## config.mk

```make
export PLATFORM = asap7
export DESIGN_NAME = uart_tx_sched
export DESIGN_NICKNAME = d
export VERILOG_FILES = /design/src/rtl/uart_pkg.sv /design/src/rtl/uart_tx_shift.sv /design/src/rtl/uart_tx_sched.sv
export SDC_FILE = /design/constraint.sdc
export NUM_CORES = 1
export LEC_CHECK = 0
export BUFFER_PORTS_ARGS = -buffer_cell BUFx2_ASAP7_75t_R
export CORE_MARGIN = 3
export CORE_UTILIZATION = 45
export CORNER = TC
export CTS_BUF_LIST = BUFx16f_ASAP7_75t_R
export DETAILED_ROUTE_END_ITERATION = 8
export PLACE_DENSITY_LB_ADDON = 0.25
export SETUP_SLACK_MARGIN = 40.0
export SLEW_MARGIN = 10
export SYNTH_ARGS = -nofsm -noshare
export SYNTH_HDL_FRONTEND = slang
export SYNTH_HIERARCHICAL = 1
export SYNTH_MINIMUM_KEEP_SIZE = 0
export SYNTH_SLANG_ARGS = --single-unit
export TNS_END_PERCENT = 50
```

## constraint.sdc

```tcl
# times in ps, capacitances in fF
create_clock -name clk -period 420 [get_ports clk]
set_clock_uncertainty 15 [all_clocks]
set_input_delay 42 -clock clk [delete_from_list [all_inputs] [get_ports clk]]
set_output_delay 42 -clock clk [all_outputs]
set_load 2 [all_outputs]
```

## src/rtl/uart_pkg.sv

```systemverilog
`default_nettype none
// ============================================================================
// Module : uart_pkg
// Brief  : Shared constants for the UART transmit scheduler: FSM state
//          encoding, byte-source identifiers and the idle line level.
// Rev    : 1.0
// ============================================================================
package uart_pkg;

    typedef logic [1:0] state_t;

    localparam logic [1:0] c_st_idle  = 2'd0;
    localparam logic [1:0] c_st_start = 2'd1;
    localparam logic [1:0] c_st_data  = 2'd2;
    localparam logic [1:0] c_st_stop  = 2'd3;

    localparam logic c_src_cpu = 1'b0;
    localparam logic c_src_dbg = 1'b1;

    localparam logic c_idle_level = 1'b1;

endpackage
`default_nettype wire

```

## src/rtl/uart_tx_shift.sv

```systemverilog
`default_nettype none
// ============================================================================
// Module : uart_tx_shift
// Brief  : Frame shift register with bit-period and bit counters; flags the
//          end of each bit, of the data phase and of the whole frame.
// Rev    : 1.0
// ============================================================================
module uart_tx_shift
    import uart_pkg::*;
#(
    parameter int WIDTH        = 8,
    parameter int CLKS_PER_BIT = 2,
    parameter int STOP_BITS    = 1
) (
    input  logic             clk,
    input  logic             rst,
    input  logic             i_load,
    input  logic [WIDTH-1:0] i_data,
    input  logic             i_active,
    input  logic             i_data_phase,
    input  logic             i_stop_phase,
    output logic             o_line,
    output logic             o_bit_done,
    output logic             o_data_done,
    output logic             o_frame_done
);

    localparam int c_baud_w = $clog2(CLKS_PER_BIT + 1);
    localparam int c_bit_w  = $clog2(WIDTH + 1);
    localparam logic [c_baud_w-1:0] c_baud_max = c_baud_w'(CLKS_PER_BIT - 1);
    localparam logic [c_bit_w-1:0]  c_bit_last  = c_bit_w'(WIDTH - 1);
    localparam logic [c_bit_w-1:0]  c_stop_last = c_bit_w'(STOP_BITS - 1);

    // Start bit sits in bit 0; shifting in idle level leaves the stop level behind
    logic [WIDTH:0]        r_shreg;
    logic [c_baud_w-1:0]   r_baud;
    logic [c_bit_w-1:0]    r_bitcnt;
    logic                  w_bit_done;
    logic                  w_data_done;
    logic                  w_frame_done;

    assign w_bit_done   = i_active && (r_baud == c_baud_max);
    assign w_data_done  = w_bit_done && i_data_phase && (r_bitcnt == c_bit_last);
    assign w_frame_done = w_bit_done && i_stop_phase && (r_bitcnt == c_stop_last);

    always_ff @(posedge clk or posedge rst) begin
        if (rst) begin
            r_shreg <= {(WIDTH+1){c_idle_level}};
        end else if (i_load) begin
            r_shreg <= {i_data, 1'b0};
        end else if (w_bit_done) begin
            r_shreg <= {c_idle_level, r_shreg[WIDTH:1]};
        end
    end

    always_ff @(posedge clk or posedge rst) begin
        if (rst) begin
            r_baud <= '0;
        end else if (i_load) begin
            r_baud <= '0;
        end else if (i_active) begin
            r_baud <= (r_baud == c_baud_max) ? '0 : r_baud + 1'b1;
        end
    end

    // Bit counter indexes data bits, then is reused to count stop bits
    always_ff @(posedge clk or posedge rst) begin
        if (rst) begin
            r_bitcnt <= '0;
        end else if (i_load) begin
            r_bitcnt <= '0;
        end else if (w_bit_done) begin
            if (w_data_done || w_frame_done) begin
                r_bitcnt <= '0;
            end else if (i_data_phase || i_stop_phase) begin
                r_bitcnt <= r_bitcnt + 1'b1;
            end
        end
    end

    assign o_line       = r_shreg[0];
    assign o_bit_done   = w_bit_done;
    assign o_data_done  = w_data_done;
    assign o_frame_done = w_frame_done;

endmodule
`default_nettype wire

```

## src/rtl/uart_tx_sched.sv

```systemverilog
`default_nettype none
// ============================================================================
// Module : uart_tx_sched
// Brief  : Arbitrates CPU and debug byte sources onto one UART transmit line.
//          Define UART_DBG_EN for the two-source round-robin build; otherwise
//          only the CPU source is served.
// Rev    : 1.0
// ============================================================================
module uart_tx_sched
    import uart_pkg::*;
#(
    parameter int WIDTH        = 8,
    parameter int CLKS_PER_BIT = 2,
    parameter int STOP_BITS    = 1
) (
    input  logic             clk,
    input  logic             rst,
    input  logic             cpu_valid,
    input  logic [WIDTH-1:0] cpu_data,
    output logic             cpu_ready,
    input  logic             dbg_valid,
    input  logic [WIDTH-1:0] dbg_data,
    output logic             dbg_ready,
    output logic             uart_tx_line,
    output logic             busy
);

    logic [1:0]       r_state;
    logic             w_idle;
    logic             w_accept;
    logic [WIDTH-1:0] w_load_data;
    logic             w_bit_done;
    logic             w_data_done;
    logic             w_frame_done;

    assign w_idle = (r_state == c_st_idle);

`ifdef UART_DBG_EN
    logic r_last_grant;
    logic w_dbg_wins_tie;
    logic w_acc_cpu;
    logic w_acc_dbg;

    assign w_dbg_wins_tie = (r_last_grant == c_src_cpu);
    assign dbg_ready      = w_idle && dbg_valid && (!cpu_valid || w_dbg_wins_tie);
    assign cpu_ready      = w_idle && cpu_valid && !(dbg_valid && w_dbg_wins_tie);
    assign w_acc_cpu      = cpu_valid && cpu_ready;
    assign w_acc_dbg      = dbg_valid && dbg_ready;
    assign w_accept       = w_acc_cpu || w_acc_dbg;
    assign w_load_data    = w_acc_dbg ? dbg_data : cpu_data;

    always_ff @(posedge clk or posedge rst) begin
        if (rst) begin
            r_last_grant <= c_src_dbg;
        end else if (w_acc_dbg) begin
            r_last_grant <= c_src_dbg;
        end else if (w_acc_cpu) begin
            r_last_grant <= c_src_cpu;
        end
    end
`else
    logic w_unused_dbg;

    assign w_unused_dbg = ^{dbg_valid, dbg_data};
    assign dbg_ready    = 1'b0;
    assign cpu_ready    = w_idle;
    assign w_accept     = cpu_valid && cpu_ready;
    assign w_load_data  = cpu_data;
`endif

    always_ff @(posedge clk or posedge rst) begin
        if (rst) begin
            r_state <= c_st_idle;
        end else begin
            case (r_state)
                c_st_idle:  if (w_accept)     r_state <= c_st_start;
                c_st_start: if (w_bit_done)   r_state <= c_st_data;
                c_st_data:  if (w_data_done)  r_state <= c_st_stop;
                c_st_stop:  if (w_frame_done) r_state <= c_st_idle;
                default:                      r_state <= c_st_idle;
            endcase
        end
    end

    uart_tx_shift #(
        .WIDTH        (WIDTH),
        .CLKS_PER_BIT (CLKS_PER_BIT),
        .STOP_BITS    (STOP_BITS)
    ) u_shift (
        .clk          (clk),
        .rst          (rst),
        .i_load       (w_accept),
        .i_data       (w_load_data),
        .i_active     (!w_idle),
        .i_data_phase (r_state == c_st_data),
        .i_stop_phase (r_state == c_st_stop),
        .o_line       (uart_tx_line),
        .o_bit_done   (w_bit_done),
        .o_data_done  (w_data_done),
        .o_frame_done (w_frame_done)
    );

    assign busy = !w_idle;

endmodule
`default_nettype wire

```

==> summary.md, run 1 <==
| Metric | Value |
|---|---|
| Status | `finished, final reports clean` |
| F_max | `3.04 GHz` |
| First-pass GRT wire length | `roughly 460 um` |
| Critical path required time | `between 400 and 500 ps` |
| Setup crit start | `r_state[0]$_DFFE_PP0P_` |
| Critical path cell sequence | `NAND2x1 -> INVx2 -> OR3x1 -> INVx8 -> AND4x1 -> NAND2x1 -> OA211x2 -> NOR2x2` |
| Finished Layout Cells | `between 150 and 200` |
| Max Transition Viols Final | `0` |
| Simple-gate share of the synthesized area | `~28%` |
| Combinational family with the most area after synthesis | `simple AND/OR/NAND/NOR gates` |
| Die ar. | `around 140 um2` |
| WP data arrival | `~330 ps` |
| Setup crit start kind | `flop` |
| Wl on M2 | `108 um` |
| Pin count of the biggest net entering global routing | `16` |
| Hold_buf cts | `1` |
| Pwr Total | `roughly 0.00033 W` |
| Clock sink count | `17` |
| Setup-failing EPs final | `0` |
| GP Congestion | `0.450` |
| Adder-Cell Fraction of Synth Area | `0%` |
| WL final | `about 280 um` |
| Total CTS buffers | `3` |
| Number of H-tree levels | `1` |
| Final Util | `59.9%` |
| CTS tree | `done` |
| DRC | `0` |
| Pwr dens | `17500 mW/mm2` |
| Final net count | `158` |
| Vias in the first global route | `959` |
| Port bufs | `13` |
| Crit share post-route | `78.2%` |
| Yosys top cell by area | `DFFASRHQNx1` |
| Post-route minimum period | `328 ps` |
| Ys async rst share | `100%` |
| Hold crit path type | `input pin to asynchronous set/reset pin` |
| WL M3 | `approximately 120 um` |
| DP Cell Count | `172` |
| Reg clk slew, reported paths | `just over 10 ps` |
| Area Overhead vs Synth | `21.9%` |
| Seq pwr share | `33.0%` |
| Gr usage total | `2.51%` |
| I/O Pins | `24` |
| Cell with the most instances after synthesis | `DFFASRHQNx1` |
| Post-synth top area share | `41.7%` |
| Routed Antenna Nets | `0` |
| Initial drt markers | `26` |
| Die height | `11.9 um` |
| Synth Cell Area | `15.5 um2` |
| Via-to-Cell Ratio | `roughly 5.8` |
| Peak supply drop | `10.9 mV` |
| Logic pwr share | `45.1%` |
| Highest-delay cell along the critical path | `DFFASRHQNx1` |
| Cell count after synthesis | `109` |
| Post-cts resize count | `0` |
| Synth Register Bits | `17` |
| WL M4 | `21 um` |
| Worst-margin pin slew | `161 ps` |
| Share of layout cells above drive strength 1 | `roughly 36%` |
| Die width | `11.9 um` |
| Switch share | `37.2%` |
| Standard-cell rows | `20` |
| Clk network pwr share | `between 20 and 25%` |
| Diodes inserted | `0` |
| Core area | `roughly 31 um2` |
| Sw Pwr | `~0.00012 W` |
| Critical path type | `flop to flop` |
| HPWL after DPL | `213 um` |
| Pleak | `about 13 nW` |
| Crit path depth | `8` |
| Post-synthesis compound-gate area fraction | `between 15 and 20%` |
| CP Buf/Inv Count | `2` |
| Worst-case clock buffer depth | `2` |
| Post-synthesis xor/xnor area fraction | `3.20%` |
| Unrepaired setup endpoints after global routing | `false` |
| Slew HR | `49.8%` |
| Filler cell count | `177` |
| Sequential-to-total area share from yosys stat | `41.7%` |
| Wirelength per Cell | `between 1.5 and 2 um` |
| WHS | `7.72 ps` |
| Skew-Pair Late Insertion Delay | `roughly 36 ps` |
| Via count | `a little over 1000` |
| Global route overflow | `0` |
| Postcts setup bufs | `0` |
| Post-synth top cells | `17 x DFFASRHQNx1, 10 x INVx1, 9 x AND2x2, 9 x AND4x1, 9 x AOI21x1` |
| Reg2reg path depth | `8` |
| Syn avg cell area | `0.142 um2` |
| Worst path top cell family by delay | `simple AND/OR/NAND/NOR gates` |
| Internal power | `0.000207 W` |
| Number of distinct library cells after synthesis | `30` |
| Synth warn | `33` |
| Initial Util | `49.1%` |
| Setup_tns | `0 ps` |
| Top cells by area, synth | `DFFASRHQNx1 42%, AOI21x1 6.8%, AND4x1 5.9%` |
| Flop-to-flop setup slack | `~90 ps` |
| Largest stage delay, worst path | `roughly 90 ps` |
| Crit path to | `r_state[0]$_DFFE_PP0P_` |
| Drt first pass iters | `2` |
| RR Endpoint | `r_state[0]$_DFFE_PP0P_` |
| Clock Tree Root | `BUFx16f` |
| Most frequent CP cell | `NAND2x1` |
| CP Max Fanout | `9` |
| Worst Setup End Kind | `flop` |
| Max_cap viols | `0` |
| Ys flop type | `DFFASRHQNx1` |
| Final Hold Fails | `0` |
| R2R Path Start | `r_state[0]$_DFFE_PP0P_` |
-- cells by family after synthesis --
kind of cell | Yosys count
other cells | 3
flops | 17
xor+xnor | 3
simple gates | 40
compound gates | 25
buf+inv | 21
-- how the worst min path moves through the flow --
stage	start	end	slack (ps)
finish	rst	r_state[1]$_DFFE_PP0P_	8
global route	rst	r_state[1]$_DFFE_PP0P_	9
CTS	rst	r_state[1]$_DFFE_PP0P_	8
detailed placement	rst	r_state[0]$_DFFE_PP0P_	31
global placement	rst	r_state[0]$_DFFE_PP0P_	30
floorplan	rst	r_state[0]$_DFFE_PP0P_	11
-- flip-flops by register name (all words and copies together), names as in the netlist --
name	cells
r_state	2
u_shift/r_baud	2
u_shift/r_shreg	9
u_shift/r_bitcnt	4
-- stage by stage --
step	instance area, um2	setup slack [ps]
after floorplan	16.1	100
after global placement	17.7	94.2
after detailed placement	17.7	93.1
after CTS	18.9	92.6
after global routing	18.9	81.7
final	18.9	91.5
-- final cells by class --
cell class	instances	area [um2]	share of cell area, %
clock buffers	3	0.962	5.10
clock inverters	1	0.0875	0.464
inverters	14	0.758	4.02
multi-input cells	68	7.45	39.5
flip-flops and latches	17	6.44	34.2
well taps	40	1.17	6.19
tie cells	18	0.787	4.18
repair buffers	16	1.20	6.34
-- per-layer routing --
layer	global-route usage (%)	part of all wire (%)	vias to the layer above
M1	-	-	402
M4	1.13	7.6	13
M5	1.64	9.7	0
M3	4.32	43	39
M7	0	0	-
M2	5.34	39	572
M6	0	0	0
-- power by group through the flow --
stage	combinational, W	sequential, W	clock, W
after floorplan	0.000144	0.000103	0
after global placement	0.000148	0.000110	0
after detailed placement	0.000149	0.000110	0
after CTS	0.000150	0.000109	0.0000729
after global routing	0.000157	0.000111	0.0000747
final	0.000149	0.000109	0.0000722
-- placed cells by master (no fill, tap or decap) --
master,n
AND2x2,9
AND2x4,1
AND3x1,3
AND4x1,9
AND4x2,1
AND5x1,1
AND5x2,1
AO21x1,7
AO21x2,1
AOI21x1,9
BUFx16f,3
BUFx2,14
BUFx3,2
DFFASRHQNx1,17
INVx1,10
INVx2,3
INVx4,1
INVx8,1
NAND2x1,6
NOR2x1,3
NOR2x2,1
NOR3x1,1
NOR3x2,1
OA211x2,6
OA21x2,2
OR2x2,1
OR3x1,2
TIEHIx1,17
TIELOx1,1
XNOR2x1,1
XNOR2x2,2
-- worst min-delay path, cell delays in order --
cell and delay (ps):
BUFx2 15, BUFx2 18, INVx1 11
No activity file was read; power rests on OpenSTA's default activity.
==> run 2: changes to the inputs <==
==> constraint.sdc (replaced) <==
# times in ps, capacitances in fF
create_clock -name clk -period 285 [get_ports clk]
set_clock_uncertainty 15 [all_clocks]
set_input_delay 28.5 -clock clk [delete_from_list [all_inputs] [get_ports clk]]
set_output_delay 28.5 -clock clk [all_outputs]
set_load 2 [all_outputs]
==> summary.md, run 2 (synthesis gave the netlist of run 1 again) <==
| Metric | Value |
|---|---|
| GP Congestion | `0.463 (was 0.450)` |
| Pleak | `16.3 nW (was 13.3 nW)` |
| Worst Setup End Kind | `flop (unchanged)` |
| Routed Antenna Nets | `0 (unchanged)` |
| Final net count | `173 (was 158)` |
| Critical path cell sequence | `NAND2x2 -> INVx2 -> OR3x2 -> INVx8 -> AND4x1 -> NAND2x1 -> OA211x2 -> NOR2x2 (was NAND2x1 -> INVx2 -> OR3x1 -> INVx8 -> AND4x1 -> NAND2x1 -> OA211x2 -> NOR2x2)` |
| Via count | `1128 (was 1026)` |
| F_max | `3.58 GHz (was 3.04 GHz)` |
| Setup-failing EPs final | `0 (unchanged)` |
| Die height | `11.9 um (unchanged)` |
| Final Hold Fails | `0 (unchanged)` |
| Via-to-Cell Ratio | `5.88 (was 5.80)` |
| Highest-delay cell along the critical path | `DFFASRHQNx1 (unchanged)` |
| CTS tree | `done (unchanged)` |
| Standard-cell rows | `20 (unchanged)` |
| Peak supply drop | `13.1 mV (was 10.9 mV)` |
| Initial Util | `49.1% (unchanged)` |
| Die width | `11.9 um (unchanged)` |
| Biggest register | `u_shift/r_shreg (unchanged)` |
| Crit share post-route | `98.0% (was 78.2%)` |
| Wirelength per Cell | `1.62 um (was 1.56 um)` |
| Commonest non-fill, non-tap cells in the layout | `17 x DFFASRHQNx1, 17 x TIEHIx1, 15 x BUFx2, 10 x INVx1, 10 x BUFx3 (was 17 x DFFASRHQNx1, 17 x TIEHIx1, 14 x BUFx2, 10 x INVx1)` |
| Core area | `31.5 um2 (unchanged)` |
| Clock sink count | `17 (unchanged)` |
| Pin count of the biggest net entering global routing | `16 (unchanged)` |
| Final Util | `66.2% (was 59.9%)` |
| Worst-margin pin slew | `155 ps (was 161 ps)` |
| CP Max Fanout | `2 (was 9)` |
| Unrepaired setup endpoints after global routing | `true (was false)` |
| Number of H-tree levels | `1 (unchanged)` |
| Slew HR | `51.6% (was 49.8%)` |
| Critical path type | `flop to flop (unchanged)` |
| Setup crit start kind | `flop (unchanged)` |
| Total CTS buffers | `3 (unchanged)` |
| Post-route minimum period | `279 ps (was 328 ps)` |
| Max reg flops | `9 (unchanged)` |
| Status | `finished, final reports clean (unchanged)` |
| Share of layout cells above drive strength 1 | `46.1% (was 36.5%)` |
| Max_cap viols | `0 (unchanged)` |
| Place WS | `-3.12 ps (was 93.1 ps)` |
| Pwr dens | `25700 mW/mm2 (was 17500 mW/mm2)` |
| HPWL after DPL | `227 um (was 213 um)` |
| Largest registers | `u_shift/r_shreg x9, u_shift/r_bitcnt x4 (unchanged)` |
| Vias in the first global route | `1081 (was 959)` |
| Skew-Pair Late Insertion Delay | `36 ps (about the same)` |
| Reg clk slew, reported paths | `9 ps (was 10 ps)` |
| Hold crit path type | `input pin to flop (was input pin to asynchronous set/reset pin)` |
| Filler cell count | `152 (was 177)` |
| WP data arrival | `283 ps (was 333 ps)` |
| Largest stage delay, worst path | `68 ps (was 89 ps)` |
| DRC | `0 (unchanged)` |
| Max Transition Viols Final | `0 (unchanged)` |
| Die ar. | `141 um2 (unchanged)` |
| Global route overflow | `0 (unchanged)` |
| DP Cell Count | `181 (was 172)` |
| Critical path required time | `289 ps (was 424 ps)` |
| Worst-case clock buffer depth | `2 (unchanged)` |
| Drt first pass iters | `2 (unchanged)` |
| First-pass GRT wire length | `511 um (was 458 um)` |
| WL final | `311 um (was 277 um)` |
| Initial drt markers | `21 (was 26)` |
| Area Overhead vs Synth | `34.7% (was 21.9%)` |
| Gr usage total | `2.83% (was 2.51%)` |
| Port bufs | `13 (unchanged)` |
| Diodes inserted | `0 (unchanged)` |
| Clock Tree Root | `BUFx16f (unchanged)` |
| Finished Layout Cells | `192 (was 177)` |
| I/O Pins | `24 (unchanged)` |
| Final WS setup | `5.59 ps (was 91.5 ps)` |
## run 2: path summary, 6_finish.rpt
check / depth (start not counted) / slack [ps] / from / end
setup / recovery: 8 / 6 / r_state[1]$_DFFE_PP0P_ / r_state[0]$_DFFE_PP0P_
hold / removal: 2 / 2 / cpu_data[7] / u_shift/r_shreg[8]$_DFFE_PP1P_
hold reg to reg: 2 / 61 / u_shift/r_shreg[7]$_DFFE_PP1P_ / u_shift/r_shreg[7]$_DFFE_PP1P_
min in group asynchronous: 4 / 13 / rst / r_state[0]$_DFFE_PP0P_
setup reg to reg: 8 / 6 / r_state[1]$_DFFE_PP0P_ / r_state[0]$_DFFE_PP0P_
max in group asynchronous: 3 / 152 / rst / u_shift/r_shreg[2]$_DFFE_PP1P_
## run 2: cell type report
| type | count | area [um2] | share of cell area [%] |
|---|---|---|---|
| multi-input cells | 68 | 7.87 | 37.8 |
| flip-flops and latches | 17 | 6.44 | 30.9 |
| repair buffers | 30 | 2.70 | 12.9 |
| well taps | 40 | 1.17 | 5.60 |
| clock buffers | 3 | 0.962 | 4.62 |
| inverters | 14 | 0.816 | 3.92 |
| tie cells | 18 | 0.787 | 3.78 |
| clock inverters | 1 | 0.0437 | 0.210 |
| repair inverters | 1 | 0.0437 | 0.210 |
## run 2: what timing repair did
action / CTS / global route
setup endpoints to repair: 16 / 17
pin swaps: 5 / 1
hold endpoints to repair: 2 / 0
cloned: 2 / 0
gates resized for setup: 7 / 9
hold buffers: 2 / 0
setup buffers: 2 / 1
## run 2: through the flow
stage          total power [W]  hold WS (ps)  instance area [um2]  TNS [ps]
3_3_place_gp          0.000405          16.4                 18.7         0
3_5_place_dp          0.000410          16.7                 18.7     -4.21
2_1_floorplan         0.000368         -2.54                 16.4     -25.8
5_1_grt               0.000554         0.946                 20.8    -0.137
4_1_cts               0.000527          1.05                 20.4         0
6_report              0.000536          1.81                 20.8         0
## run 2: worst max-delay path, delay by kind of cell (launching register included)
| kind | cells | cell delay (ps) |
|---|---|---|
| buffers and inverters | 2 | 19 |
| flip-flops | 1 | 68 |
| AND/OR/NAND/NOR | 5 | 121 |
| AO/OA/AOI/OAI | 1 | 38 |
## run 2: layer usage
layer | global-route usage [%] | wire length, um | part of all wire, %
M7 | 0 | 0 | 0
M2 | 5.53 | 111 | 36
M5 | 1.03 | 12 | 3.9
M3 | 5.61 | 154 | 50
M4 | 1.65 | 33 | 11
M6 | 0 | 0 | 0
## run 2: where the power goes
group / switching [W] / total (W) / internal (W)
logic: 0.000134 / 0.000280 / 0.000147
clock network: 0.0000285 / 0.000102 / 0.0000734
registers: 0.0000342 / 0.000154 / 0.000119
==> run 3: changes to the inputs <==
--- a/config.mk
+++ b/config.mk
@@ -7,7 +7,7 @@
 export LEC_CHECK = 0
 export BUFFER_PORTS_ARGS = -buffer_cell BUFx2_ASAP7_75t_R
 export CORE_MARGIN = 3
-export CORE_UTILIZATION = 45
+export CORE_UTILIZATION = 49
 export CORNER = TC
 export CTS_BUF_LIST = BUFx16f_ASAP7_75t_R
 export DETAILED_ROUTE_END_ITERATION = 8
==> summary.md, run 3 (synthesis gave the netlist of run 1 again) <==
| Metric | Value |
|---|---|
| RR Endpoint | `u_shift/r_bitcnt[0]$_DFFE_PP0P_ (was r_state[0]$_DFFE_PP0P_)` |
| Number of H-tree levels | `1 (unchanged)` |
| Commonest non-fill, non-tap cells in the layout | `17 x DFFASRHQNx1, 17 x TIEHIx1, 14 x BUFx2, 14 x BUFx3 (was 17 x DFFASRHQNx1, 17 x TIEHIx1, 15 x BUFx2, 10 x INVx1, 10 x BUFx3)` |
| Vias in the first global route | `1147 (was 1081)` |
| Biggest register | `u_shift/r_shreg (unchanged)` |
| Initial drt markers | `13 (was 21)` |
| Crit path to | `u_shift/r_bitcnt[0]$_DFFE_PP0P_ (was r_state[0]$_DFFE_PP0P_)` |
| DRC | `0 (unchanged)` |
| Initial Util | `54.2% (was 49.1%)` |
| GP Congestion | `0.464 (was 0.463)` |
| F_max | `3.53 GHz (was 3.58 GHz)` |
| Max reg flops | `9 (unchanged)` |
| Pin count of the biggest net entering global routing | `16 (unchanged)` |
| WP data arrival | `287 ps (was 283 ps)` |
| Diodes inserted | `0 (unchanged)` |
| Final WS setup | `1.44 ps (was 5.59 ps)` |
| Worst Setup End Kind | `flop (unchanged)` |
| Pleak | `16.6 nW (was 16.3 nW)` |
| Die ar. | `135 um2 (was 141 um2)` |
| Setup-failing EPs final | `0 (unchanged)` |
| Die width | `11.6 um (was 11.9 um)` |
| R2R Path Start | `r_state[1]$_DFFE_PP0P_ (unchanged)` |
| Standard-cell rows | `19 (was 20)` |
| Global route overflow | `0 (unchanged)` |
| Post-route minimum period | `284 ps (was 279 ps)` |
| Final Hold Fails | `0 (unchanged)` |
| Hold crit path type | `input pin to flop (unchanged)` |
| Post-placement cell area | `18.6 um2 (was 18.7 um2)` |
| Unrepaired setup endpoints after global routing | `true (unchanged)` |
| Share of layout cells above drive strength 1 | `47.4% (was 46.1%)` |
| I/O Pins | `24 (unchanged)` |
| Worst-margin pin slew | `156 ps (was 155 ps)` |
| Via-to-Cell Ratio | `5.98 (was 5.88)` |
| Critical path type | `flop to flop (unchanged)` |
| Pwr dens | `26200 mW/mm2 (was 25700 mW/mm2)` |
| Skew-Pair Late Insertion Delay | `36 ps (about the same)` |
| CP Max Fanout | `5 (was 2)` |
| CTS tree | `done (unchanged)` |
| Core area | `28.5 um2 (was 31.5 um2)` |
| Critical path required time | `289 ps (about the same)` |
| Clock Tree Root | `BUFx16f (unchanged)` |
| Port bufs | `13 (unchanged)` |
| Worst-case clock buffer depth | `2 (unchanged)` |
| WL M4 | `39 um (was 33 um)` |
| Reg2reg path depth | `7 (was 8)` |
| Wl on M2 | `112 um (was 111 um)` |
| Max Transition Viols Final | `0 (unchanged)` |
| Crit share post-route | `99.5% (was 98.0%)` |
| Routed Antenna Nets | `0 (unchanged)` |
| HPWL after DPL | `239 um (was 227 um)` |
| Area Overhead vs Synth | `35.0% (was 34.7%)` |
| First-pass GRT wire length | `524 um (was 511 um)` |
| Total CTS buffers | `3 (unchanged)` |
| Max_cap viols | `0 (unchanged)` |
| Place WS | `-3.39 ps (was -3.12 ps)` |
| Status | `finished, final reports clean (unchanged)` |
| Final Instance Area | `20.9 um2 (was 20.8 um2)` |
| WL M3 | `161 um (was 154 um)` |
| Final net count | `173 (unchanged)` |
| Die height | `11.6 um (was 11.9 um)` |
| Setup crit start | `r_state[1]$_DFFE_PP0P_ (unchanged)` |
| Via count | `1136 (was 1128)` |
| Clock sink count | `17 (unchanged)` |
| Slew HR | `51.4% (was 51.6%)` |
| WL final | `326 um (was 311 um)` |
| Wirelength per Cell | `1.72 um (was 1.62 um)` |
| Setup crit start kind | `flop (unchanged)` |
| Reg clk slew, reported paths | `10 ps (was 9 ps)` |
| Largest registers | `u_shift/r_shreg x9, u_shift/r_bitcnt x4 (unchanged)` |
| Drt first pass iters | `2 (unchanged)` |
| Peak supply drop | `14.8 mV (was 13.1 mV)` |
| Flop-to-flop setup slack | `1 ps (was 6 ps)` |
| Gr usage total | `2.97% (was 2.83%)` |
[run 3: cell types whose count changed in the layout (fill, tap and decap cells not counted)]
cell and delta:
BUFx6f -3, BUFx2 -1, INVx2 +2, AND2x4 +1, AND2x2 -1, INVx1 -2, BUFx12f +1, INVx4 -1
BUFx3 +4
[run 3: how the worst min path moves through the flow]
| stage | cells after the start | startpoint | end | slack (ps) |
|---|---|---|---|---|
| after CTS | 2 | cpu_data[7] | u_shift/r_shreg[8]$_DFFE_PP1P_ | 2 |
| after global routing | 2 | cpu_data[7] | u_shift/r_shreg[8]$_DFFE_PP1P_ | 2 |
| after floorplan | 1 | rst | r_state[0]$_DFFE_PP0P_ | -3 |
| final | 2 | cpu_data[7] | u_shift/r_shreg[8]$_DFFE_PP1P_ | 3 |
| after global placement | 2 | rst | r_state[1]$_DFFE_PP0P_ | 18 |
| after detailed placement | 2 | rst | r_state[1]$_DFFE_PP0P_ | 18 |
[run 3: power breakdown]
part	internal, W	switching (W)	leakage [nW]
combinational	0.000154	0.000137	12.0
clock	0.0000734	0.0000287	1.56
sequential	0.000119	0.0000339	3.04
total	0.000347	0.000200	16.6
[run 3: through the flow]
step	power [W]	hold WS [ps]	cells	TNS, ps	utilization (%)
6_report	0.000546	2.61	190	0	73.2
5_1_grt	0.000564	1.91	190	-5.65	73.2
4_1_cts	0.000526	2.44	188	0	71.2
3_5_place_dp	0.000407	17.9	178	-3.39	65.2
3_3_place_gp	0.000401	17.6	178	0	65.2
2_1_floorplan	0.000368	-2.54	124	-25.8	-
[run 3: metal layers]
metal / track usage, % / vias up / share of wire, %
M1: - / 432 / -
M4: 1.73 / 14 / 12
M5: 0.914 / 0 / 4.0
M7: 0 / - / 0
M6: 0 / 0 / 0
M3: 6.08 / 71 / 49
M2: 5.72 / 619 / 34
[run 3: repair_timing]
action / CTS / global route
pin swaps: 4 / 7
cloned: 0 / 0
endpoints found under the hold margin: 2 / 0
endpoints found under the setup margin: 15 / 16
resized for setup: 5 / 9
hold buffers: 2 / 0
setup buffers: 4 / 2
[run 3: critical path, stage by stage (launching register included)]
cell	delay, ps
DFFASRHQNx1	69
BUFx3	33
BUFx6f	19
NOR2x2	10
OR2x2	26
AND4x2	41
XNOR2x1	22
OA211x2	29
[run 3: layout make-up]
type	instances	area, um2
multi-input combinational	68	7.93
clock inverter	1	0.0437
inverter	14	0.802
clock buffer	3	0.962
timing repair buffer	31	2.80
fill	144	7.65
sequential	17	6.44
tap	38	1.11
tie	18	0.787
